### src/rtl/apu_note_sequencer.sv
// Pattern sequencer for the sine-PWM voice: steps a flop-based pattern RAM at a programmable
// tempo and owns the voice divider and gate.
//
// state | meaning
// IDLE  | stopped; gate off, divider held
// LOAD  | one clock: latch pattern[step_idx] into the note registers
// NOTE  | gate follows ~rest for (len+1) ticks
// GAP   | gate off for one tick, then advance, wrap or finish
module apu_note_sequencer #(
  parameter  int STEPS  = 16,
  parameter  int DIV_W  = 12,
  parameter  int LEN_W  = 4,
  parameter  int TICK_W = 20,
  localparam int AW     = $clog2(STEPS),
  localparam int ENT_W  = 1 + LEN_W + DIV_W
) (
  input  logic              clk_i,
  input  logic              rst_i,
  input  logic              start_i,
  input  logic              stop_i,
  input  logic              loop_en_i,
  input  logic [TICK_W-1:0] tempo_i,
  input  logic [AW-1:0]     last_step_i,
  input  logic              wr_en_i,
  input  logic [AW-1:0]     wr_addr_i,
  input  logic [ENT_W-1:0]  wr_data_i,
  output logic [DIV_W-1:0]  divider_o,
  output logic              voice_en_o,
  output logic              busy_o,
  output logic [AW-1:0]     step_idx_o,
  output logic              done_o
);

  typedef enum logic [1:0] {S_IDLE, S_LOAD, S_NOTE, S_GAP} state_e;

  state_e              state_q, state_d;
  logic [ENT_W-1:0]    pat_q [STEPS];
  logic [ENT_W-1:0]    entry;
  logic [DIV_W-1:0]    divider_q, divider_d;
  logic                voice_en_q, voice_en_d;
  logic                done_q, done_d;
  logic [AW-1:0]       step_q, step_d;
  logic [TICK_W-1:0]   presc_q, presc_d;
  logic [LEN_W-1:0]    ticks_q, ticks_d;
  logic                tick;
  logic                last_hit;
  logic                stop_act;

  always_ff @(posedge clk_i or posedge rst_i) begin
    if (rst_i) begin
      for (int i = 0; i < STEPS; i++) pat_q[i] <= '0;
    end else if (wr_en_i) begin
      pat_q[wr_addr_i] <= wr_data_i;
    end
  end

  assign entry    = pat_q[step_q];
  // >= rather than == so a tempo lowered below the running count still ticks at once.
  assign tick     = ((state_q == S_NOTE) || (state_q == S_GAP)) && (presc_q >= tempo_i);
  assign last_hit = (step_q == last_step_i);
  assign stop_act = stop_i && (state_q != S_IDLE);

  always_ff @(posedge clk_i or posedge rst_i) begin
    if (rst_i) state_q <= S_IDLE;
    else       state_q <= state_d;
  end

  always_comb begin
    state_d = state_q;
    if (stop_act) begin
      state_d = S_IDLE;
    end else begin
      case (state_q)
        S_IDLE: if (start_i && !stop_i) state_d = S_LOAD;
        S_LOAD: state_d = S_NOTE;
        S_NOTE: if (tick && (ticks_q == '0)) state_d = S_GAP;
        S_GAP: begin
          if (tick) begin
            if (last_hit && !loop_en_i) state_d = S_IDLE;
            else                        state_d = S_LOAD;
          end
        end
        default: state_d = S_IDLE;
      endcase
    end
  end

  always_comb begin
    divider_d  = divider_q;
    voice_en_d = voice_en_q;
    done_d     = 1'b0;
    step_d     = step_q;
    presc_d    = presc_q;
    ticks_d    = ticks_q;
    if (stop_act) begin
      voice_en_d = 1'b0;
      presc_d    = '0;
    end else begin
      case (state_q)
        S_IDLE: begin
          voice_en_d = 1'b0;
          presc_d    = '0;
          if (start_i && !stop_i) step_d = '0;
        end
        S_LOAD: begin
          divider_d  = entry[DIV_W-1:0];
          voice_en_d = ~entry[ENT_W-1];
          ticks_d    = entry[DIV_W +: LEN_W];
          presc_d    = '0;
        end
        S_NOTE: begin
          if (tick) begin
            presc_d = '0;
            if (ticks_q == '0) voice_en_d = 1'b0;
            else               ticks_d    = ticks_q - LEN_W'(1);
          end else begin
            presc_d = presc_q + TICK_W'(1);
          end
        end
        S_GAP: begin
          if (tick) begin
            presc_d = '0;
            if (last_hit) begin
              if (loop_en_i) step_d = '0;
              else           done_d = 1'b1;
            end else begin
              step_d = step_q + AW'(1);
            end
          end else begin
            presc_d = presc_q + TICK_W'(1);
          end
        end
        default: ;
      endcase
    end
  end

  always_ff @(posedge clk_i or posedge rst_i) begin
    if (rst_i) begin
      divider_q  <= '0;
      voice_en_q <= 1'b0;
      done_q     <= 1'b0;
      step_q     <= '0;
      presc_q    <= '0;
      ticks_q    <= '0;
    end else begin
      divider_q  <= divider_d;
      voice_en_q <= voice_en_d;
      done_q     <= done_d;
      step_q     <= step_d;
      presc_q    <= presc_d;
      ticks_q    <= ticks_d;
    end
  end

  always_comb begin
    busy_o     = (state_q != S_IDLE);
    divider_o  = divider_q;
    voice_en_o = voice_en_q;
    step_idx_o = step_q;
    done_o     = done_q;
  end

endmodule

### config.mk
export PLATFORM = ihp-sg13g2
export DESIGN_NAME = apu_note_sequencer
export DESIGN_NICKNAME = d
export VERILOG_FILES = /design/src/rtl/apu_note_sequencer.sv
export SDC_FILE = /design/constraint.sdc
export NUM_CORES = 1
export LEC_CHECK = 0
export BUFFER_PORTS_ARGS = -buffer_cell sg13g2_buf_4
export CORE_MARGIN = 25
export CORE_UTILIZATION = 61
export DETAILED_ROUTE_END_ITERATION = 8
export PLACE_DENSITY = 0.8
export SKIP_CTS_REPAIR_TIMING = 1
export SLEW_MARGIN = 5
export SYNTH_ARGS = -nofsm -noshare
export SYNTH_HDL_FRONTEND = slang
export SYNTH_SLANG_ARGS = --single-unit
### constraint.sdc
create_clock -name clk_i -period 6.4 [get_ports clk_i]
set_clock_uncertainty 0.05 [all_clocks]
set_input_delay 0.32 -clock clk_i [delete_from_list [all_inputs] [get_ports clk_i]]
set_output_delay 0.32 -clock clk_i [all_outputs]
set_load 0.02 [all_outputs]
==> flow_summary.toml, run 1 <==
[finish]
postLayoutCoreUtil = 0.6945
antenna_cells = 0
n_fill_cell = 1716
fin_nets = 1295
area_growth_syn_to_layout_pct = 11.51
final_cells = 1243
layout_common_cells = "316 x dfrbpq_1, 293 x mux2_1, 154 x buf_1, 74 x mux4_1, 69 x buf_4"
final_common_cell = "dfrbpq_1"
drive_above_1_share = 0.09735
design_area_um2 = 30500

[pwr]
p_leak_nw = 1094
p_per_area_nw_per_um2 = 180.8
swShare = 0.1651
pwr-share-comb = 0.101
p_int_mw = 4.603
switchingPower_uw = 910.7
seqPwrFrac = 0.615
power_mw = 5.515
p_clk_frac = 0.284
ir_drop_v = 0.001919

[place]
place.gp.congestion = 0.5134
dpl.hpwl_mm = 34.96
dpl.cell_count = 1193
port_buffers = 69
dpl_cell_area_um2 = 28460
pre_cts_slack_ns = 4.179

[drt]
wl_per_cell_um = 38.31
wl_metal2_mm = 24.96
wl_metal4_um = 719
postRouteAntennaNets = 0
drtIter0Drc = 440
dr.pass1.iters = 4
wl_metal3_mm = 21.91
wl_mm = 47.62
drc = 0
avgViaCountPerCell = 7.262
num_vias = 9027

[clocking]
clock-sinks = 316
root_buffer = "buf_8"
cts_tree = "built"
clkLatencyLatePin_ns = 0.31
clock_path_buffers = 3
cts_made_buffers = 49
htreeDepth = 3
clkSlewWorstSetupHoldPaths_ns = 0.03

[worst_setup_path]
worstPathArrival_ns = 2.30
endpoint_kind = "flip-flop"
crit_type = "reg -> reg"
crit_fanout = 8
required_ns = 6.54
cp-start-kind = "flip-flop"

[min_path]
hp-class = "in -> reg"

[timing]
whs_ns = 0.1142
worst_pin_slew_ns = 0.8684
hold_viol_final = 0
finalWorstSetupSlack_ns = 4.243
slew_headroom = 0.6537
max_freq_mhz = 463.7
post-route-period-util = 0.3370
period_minus_slack_ns = 2.157
setup_viol = 0
grt_setup_unrepaired = "no"
tns_ns = 0
slew_viol_final = 0
drv_fanout = 0

[die]
core_area_um2 = 43910
dieHeight_um = 261.7
die_area_um2 = 68510
taps = 0
io_pins = 70
die_width_um = 261.7
start_util = 0.6229
rows = 55

[run]
max-cap-violations = 0

[logic_synthesis]
synthDistinctLibCells = 32
syn_nets = 1136
synthFlopType = "dfrbpq_1"
ys_warn_count = 1
synth_seq_cells = 316
syn_inst = 1085
yosys.area.top_type = "dfrbpq_1"
ys_seq_area_frac = 0.5660
syn_area_per_cell_um2 = 25.21
synth.area.top_cells = "dfrbpq_1 57%, mux2_1 19%, mux4_1 10%"
syn_area_um2 = 27350
synth_top_area_frac = 0.5660

[grt]
groute.usage.overall = 0.09079
grt_pass1_vias = 9905
overflow = 0
grt_pass1_wl_mm = 73.04
grt_start_max_net_pins = 9
antenna_found_initial = 0

[status]
status = "complete, no violations"
==> power groups by stage <==
stage / combinational (mW) / clock (mW) / sequential [mW]
final: 0.556 / 1.57 / 3.39
after global placement: 0.540 / 0 / 3.39
after CTS: 0.559 / 1.57 / 3.39
after floorplan: 0.398 / 0 / 3.42
after global routing: 0.602 / 1.63 / 3.42
after detailed placement: 0.554 / 0 / 3.41
==> flip-flops by register name (all words and copies together), names as in the netlist <==
signal and flops:
voice_en_o 1, step_idx_o 4, presc_q 20, ticks_q 4, divider_o 12, pat_q 272
state_q 2, done_o 1
==> synthesized netlist by cell type (5+ instances only) <==
library cell  count
a21oi_1          12
a221oi_1          7
a22oi_1           6
buf_1            72
buf_2            32
buf_4             7
dfrbpq_1        316
inv_1            24
mux2_1          293
mux4_1           74
nand2_1          22
nand2b_1         24
nand3_1          13
nand4_1          13
nor2_1           43
nor2b_1          19
nor3_1           14
nor4_1            5
o21ai_1          30
xnor2_1          21
xor2_1            9
==> cell families after synthesis <==
family / Yosys count / share of synthesized area
mux: 367 / 0.2975
flops: 316 / 0.5660
simple gates: 175 / 0.05745
buf+inv: 139 / 0.04166
compound gates: 58 / 0.02142
xor+xnor: 30 / 0.01592
==> critical path: stages (launching register included) <==
cell	delay, ns
dfrbpq_1	0.25
buf_1	0.27
buf_1	0.35
buf_1	0.43
mux4_1	0.34
mux4_1	0.21
mux2_1	0.13
==> routing by layer <==
layer,vias to the layer above,share of wire,track usage
Metal3,118,0.46,0.1516
Metal4,3,0.015,0
Metal2,4356,0.52,0.2180
Metal5,-,0.00061,0
Metal1,4550,-,-
==> path summary, 6_finish.rpt <==
kind	start	endpoint	slack (ns)	depth (start not counted)
worst max register to register	step_idx_o[0]$_DFFE_PP0P_	divider_o[0]$_DFFE_PP0P_	4.24	6
max in group asynchronous	rst_i	step_idx_o[0]$_DFFE_PP0P_	4.55	9
worst min register to register	divider_o[5]$_DFFE_PP0P_	divider_o[5]$_DFFE_PP0P_	0.25	2
min in group asynchronous	rst_i	pat_q[172]$_DFFE_PP0P_	0.29	2
worst max-delay path	step_idx_o[0]$_DFFE_PP0P_	divider_o[0]$_DFFE_PP0P_	4.24	6
worst min-delay path	loop_en_i	done_o$_DFF_PP0_	0.11	2
==> area by class of cell <==
type / instances / area, um^2 / area share
Sequential cell: 316 / 15480 / 0.5076
Multi-Input combinational cell: 630 / 10730 / 0.3518
Timing Repair Buffer: 223 / 2119 / 0.06949
Clock buffer: 49 / 2027 / 0.06646
Inverter: 24 / 130.6 / 0.004284
Clock inverter: 1 / 10.89 / 0.0003570
Power figures use the tool's default switching activity.
==> run 2: changes to the inputs <==
--- a/config.mk
+++ b/config.mk
@@ -7,9 +7,9 @@
 export LEC_CHECK = 0
 export BUFFER_PORTS_ARGS = -buffer_cell sg13g2_buf_4
 export CORE_MARGIN = 25
-export CORE_UTILIZATION = 61
+export CORE_UTILIZATION = 55
 export DETAILED_ROUTE_END_ITERATION = 8
-export PLACE_DENSITY = 0.8
+export PLACE_DENSITY = 0.76
 export SKIP_CTS_REPAIR_TIMING = 1
 export SLEW_MARGIN = 5
 export SYNTH_ARGS = -nofsm -noshare
==> constraint.sdc (replaced) <==
create_clock -name clk_i -period 1.9 [get_ports clk_i]
set_clock_uncertainty 0.05 [all_clocks]
set_input_delay 0.095 -clock clk_i [delete_from_list [all_inputs] [get_ports clk_i]]
set_output_delay 0.095 -clock clk_i [all_outputs]
set_load 0.02 [all_outputs]
==> flow_summary.toml, run 2 (synthesis gave the netlist of run 1 again) <==
[timing]
max_freq_mhz = 602.4
grt_setup_unrepaired = "no"
setup_viol = 0
tns_ns = 0
hold_viol_final = 0
period_minus_slack_ns = 1.660
slew_headroom = 0.8007
post-route-period-util = 0.8737
drv_fanout = 0
whs_ns = 0.07066
finalWorstSetupSlack_ns = 0.2400
slew_viol_final = 0
worst_pin_slew_ns = 0.4998

[grt]
grt_pass1_vias = 9986
grt_pass1_wl_mm = 71.56
antenna_found_initial = 0
grt_start_max_net_pins = 9
groute.usage.overall = 0.08228
overflow = 0

[pwr]
p_leak_nw = 1352
p_per_area_nw_per_um2 = 595.2
ir_drop_v = 0.006466
power_mw = 18.57

[worst_setup_path]
crit_type = "reg -> reg"
cp-start-kind = "flip-flop"
endpoint_kind = "flip-flop"
crit_fanout = 6
reg2reg_setup_slack_ns = 0.24
required_ns = 2.03
ff2ff_path_depth = 10
worstPathArrival_ns = 1.79

[finish]
antenna_cells = 0
final_cells = 1294
n_fill_cell = 2134
final_common_cell = "dfrbpq_1"
area_growth_syn_to_layout_pct = 14.07
regMostFlops = "pat_q"
postLayoutCoreUtil = 0.6403
layout_common_cells = "316 x dfrbpq_1, 293 x mux2_1, 146 x buf_1, 74 x mux4_1, 73 x buf_4"
fin_nets = 1346
drive_above_1_share = 0.1252
design_area_um2 = 31200
largest_register_ffs = 272

[die]
dieHeight_um = 273.0
start_util = 0.5613
core_area_um2 = 48720
die_area_um2 = 74520
rows = 58
io_pins = 70
die_width_um = 273.0
taps = 0

[clocking]
cts_tree = "built"
clkLatencyLatePin_ns = 0.31
cts_made_buffers = 49
clock-sinks = 316
clkSlewWorstSetupHoldPaths_ns = 0.03
root_buffer = "buf_8"
htreeDepth = 3
clock_path_buffers = 3

[place]
pre_cts_slack_ns = 0.2384
dpl.cell_count = 1225
place.gp.congestion = 0.4812
port_buffers = 69
dpl.hpwl_mm = 34.41
dpl_cell_area_um2 = 28850

[drt]
dr.pass1.iters = 4
postRouteAntennaNets = 0
num_vias = 9121
wl_per_cell_um = 35.94
avgViaCountPerCell = 7.049
drc = 0
drtIter0Drc = 456
wl_mm = 46.51

[min_path]
hp-class = "in -> reg"
hold_depth = 4

[status]
status = "complete, no violations"

[run]
max-cap-violations = 0
[run 2: metal layers]
| metal | share of wire | global-route usage | wire (um) |
|---|---|---|---|
| Metal3 | 0.46 | 0.1384 | 21600 |
| Metal2 | 0.52 | 0.1956 | 24090 |
| Metal4 | 0.018 | 0.0006980 | 817 |
| Metal5 | 0 | 0 | 0 |
[run 2: layout make-up]
cell class	count	area, um^2	share of cell area
clock inverter	1	10.89	0.0003490
sequential	316	15480	0.4962
clock buffer	49	2027	0.06496
timing repair buffer	274	2814	0.09021
multi-input combinational	630	10730	0.3439
inverter	24	136.1	0.004362
[run 2: worst paths after layout]
check | startpoint | endpoint
worst max-delay path | presc_q[0]$_DFF_PP0_ | ticks_q[1]$_DFFE_PP0P_
worst min-delay path | last_step_i[2] | done_o$_DFF_PP0_
worst max register to register | presc_q[0]$_DFF_PP0_ | ticks_q[1]$_DFFE_PP0P_
worst min register to register | divider_o[5]$_DFFE_PP0P_ | divider_o[5]$_DFFE_PP0P_
max in group asynchronous | rst_i | pat_q[8]$_DFFE_PP0P_
min in group asynchronous | rst_i | pat_q[170]$_DFFE_PP0P_
[run 2: worst max-delay path, cell delays in order, from the launching register on]
cell and delay, ns:
dfrbpq_1 0.21, nand2b_1 0.11, o21ai_1 0.10, nand4_1 0.13, a21oi_1 0.09, nor4_1 0.05
a221oi_1 0.22, buf_1 0.16, buf_1 0.18, mux2_1 0.19, nand4_1 0.04
[run 2: power breakdown]
group	switching [mW]	internal [mW]
sequential	0.505	10.9
clock	1.87	3.40
combinational	0.659	1.25
==> run 3: changes to the inputs <==
--- a/config.mk
+++ b/config.mk
@@ -9,6 +9,7 @@
 export CORE_MARGIN = 25
 export CORE_UTILIZATION = 55
 export DETAILED_ROUTE_END_ITERATION = 8
+export MAX_ROUTING_LAYER = Metal4
 export PLACE_DENSITY = 0.76
 export SKIP_CTS_REPAIR_TIMING = 1
 export SLEW_MARGIN = 5
==> flow_summary.toml, run 3 (synthesis gave the netlist of run 1 again) <==
[clocking]
clkLatencyLatePin_ns = 0.31
clock-sinks = 316
clkSlewWorstSetupHoldPaths_ns = 0.03
cts_tree = "built"
cts_made_buffers = 49
htreeDepth = 3
clock_path_buffers = 3
root_buffer = "buf_8"

[finish]
fin_nets = 1346
final_common_cell = "dfrbpq_1"
antenna_cells = 0
drive_above_1_share = 0.1252
largest_register_ffs = 272
area_growth_syn_to_layout_pct = 14.07
regMostFlops = "pat_q"
layout_common_cells = "316 x dfrbpq_1, 293 x mux2_1, 146 x buf_1, 74 x mux4_1, 73 x buf_4"
final_cells = 1294
postLayoutCoreUtil = 0.6403
design_area_um2 = 31200

[drt]
drtIter0Drc = 407
wl_metal3_mm = 21.64
wl_per_cell_um = 35.93
drc = 0
num_vias = 9097
routed.top_layer = "Metal4"
wl_metal4_um = 520
wl_mm = 46.49
dr.pass1.iters = 4
avgViaCountPerCell = 7.030
postRouteAntennaNets = 0
wl_metal2_mm = 24.33

[timing]
finalWorstSetupSlack_ns = 0.2276
max_freq_mhz = 597.9
post-route-period-util = 0.8802
hold_viol_final = 0
setup_viol = 0
drv_fanout = 0
period_minus_slack_ns = 1.672
tns_ns = 0
worst_pin_slew_ns = 0.4819
slew_headroom = 0.8078
grt_setup_unrepaired = "no"
slew_viol_final = 0

[worst_setup_path]
critPathCapture = "ticks_q[1]$_DFFE_PP0P_"
startpoint = "presc_q[0]$_DFF_PP0_"
endpoint_kind = "flip-flop"
required_ns = 2.03
worstPathArrival_ns = 1.80
worstReg2RegEnd = "ticks_q[1]$_DFFE_PP0P_"
reg2reg_from = "presc_q[0]$_DFF_PP0_"
crit_fanout = 6
ff2ff_path_depth = 10
reg2reg_setup_slack_ns = 0.23
cp-start-kind = "flip-flop"
crit_type = "reg -> reg"

[die]
io_pins = 70
die_width_um = 273.0
rows = 58
core_area_um2 = 48720
die_area_um2 = 74520
taps = 0
start_util = 0.5613
dieHeight_um = 273.0

[min_path]
holdCritStartpoint = "last_step_i[2]"
hp-class = "in -> reg"

[place]
dpl_cell_area_um2 = 28850
port_buffers = 69
dpl.hpwl_mm = 34.41
pre_cts_slack_ns = 0.2384
dpl.cell_count = 1225
place.gp.congestion = 0.5917

[run]
max-cap-violations = 0

[grt]
antenna_found_initial = 0
grt_pass1_vias = 10030
groute.usage.overall = 0.1138
grt_pass1_wl_mm = 71.75
grt_start_max_net_pins = 9
overflow = 0

[pwr]
p_leak_nw = 1352
p_per_area_nw_per_um2 = 595.0
ir_drop_v = 0.006462

[status]
status = "complete, no violations"
## run 3: cell counts in the layout (fill, tap and decap cells not counted)
Identical to the previous run, type by type.
## run 3: cell type report
type	instances	area (um^2)
timing repair buffer	274	2814
sequential	316	15480
clock inverter	1	10.89
clock buffer	49	2027
fill	2134	17530
multi-input combinational	630	10730
inverter	24	136.1
## run 3: layer usage
layer	up-vias	GRT usage
Metal5	-	-
Metal4	0	0.0006980
Metal3	99	0.1382
Metal2	4352	0.1961
Metal1	4646	-
## run 3: worst min-delay path by stage
stage               cells after the start  slack, ns                     end
CTS                                     2      -0.13  state_q[1]$_DFFE_PP0P_
global placement                        2       0.20  state_q[1]$_DFFE_PP0P_
global route                            4       0.05        done_o$_DFF_PP0_
floorplan                               1       0.11        done_o$_DFF_PP0_
finish                                  4       0.07        done_o$_DFF_PP0_
detailed placement                      2       0.21  state_q[1]$_DFFE_PP0P_
## run 3: report_power, final
part | switching, mW | internal, mW | total (mW)
clock | 1.86 | 3.40 | 5.27
combinational | 0.658 | 1.25 | 1.91
sequential | 0.505 | 10.9 | 11.4
total | 3.03 | 15.5 | 18.6
## run 3: worst max-delay path, cell delays in order (launching register included)
cell and delay, ns:
dfrbpq_1 0.21, nand2b_1 0.12, o21ai_1 0.10, nand4_1 0.13, a21oi_1 0.09, nor4_1 0.05
a221oi_1 0.23, buf_1 0.16, buf_1 0.18, mux2_1 0.20, nand4_1 0.04
## run 3: through the flow
stage | hold slack (ns) | total power, mW
2_1_floorplan | 0.1057 | 12.70
3_3_place_gp | 0.1992 | 13.26
3_5_place_dp | 0.2053 | 13.33
4_1_cts | -0.1331 | 18.58
5_1_grt | 0.04708 | 19.10
6_report | 0.07497 | 18.56
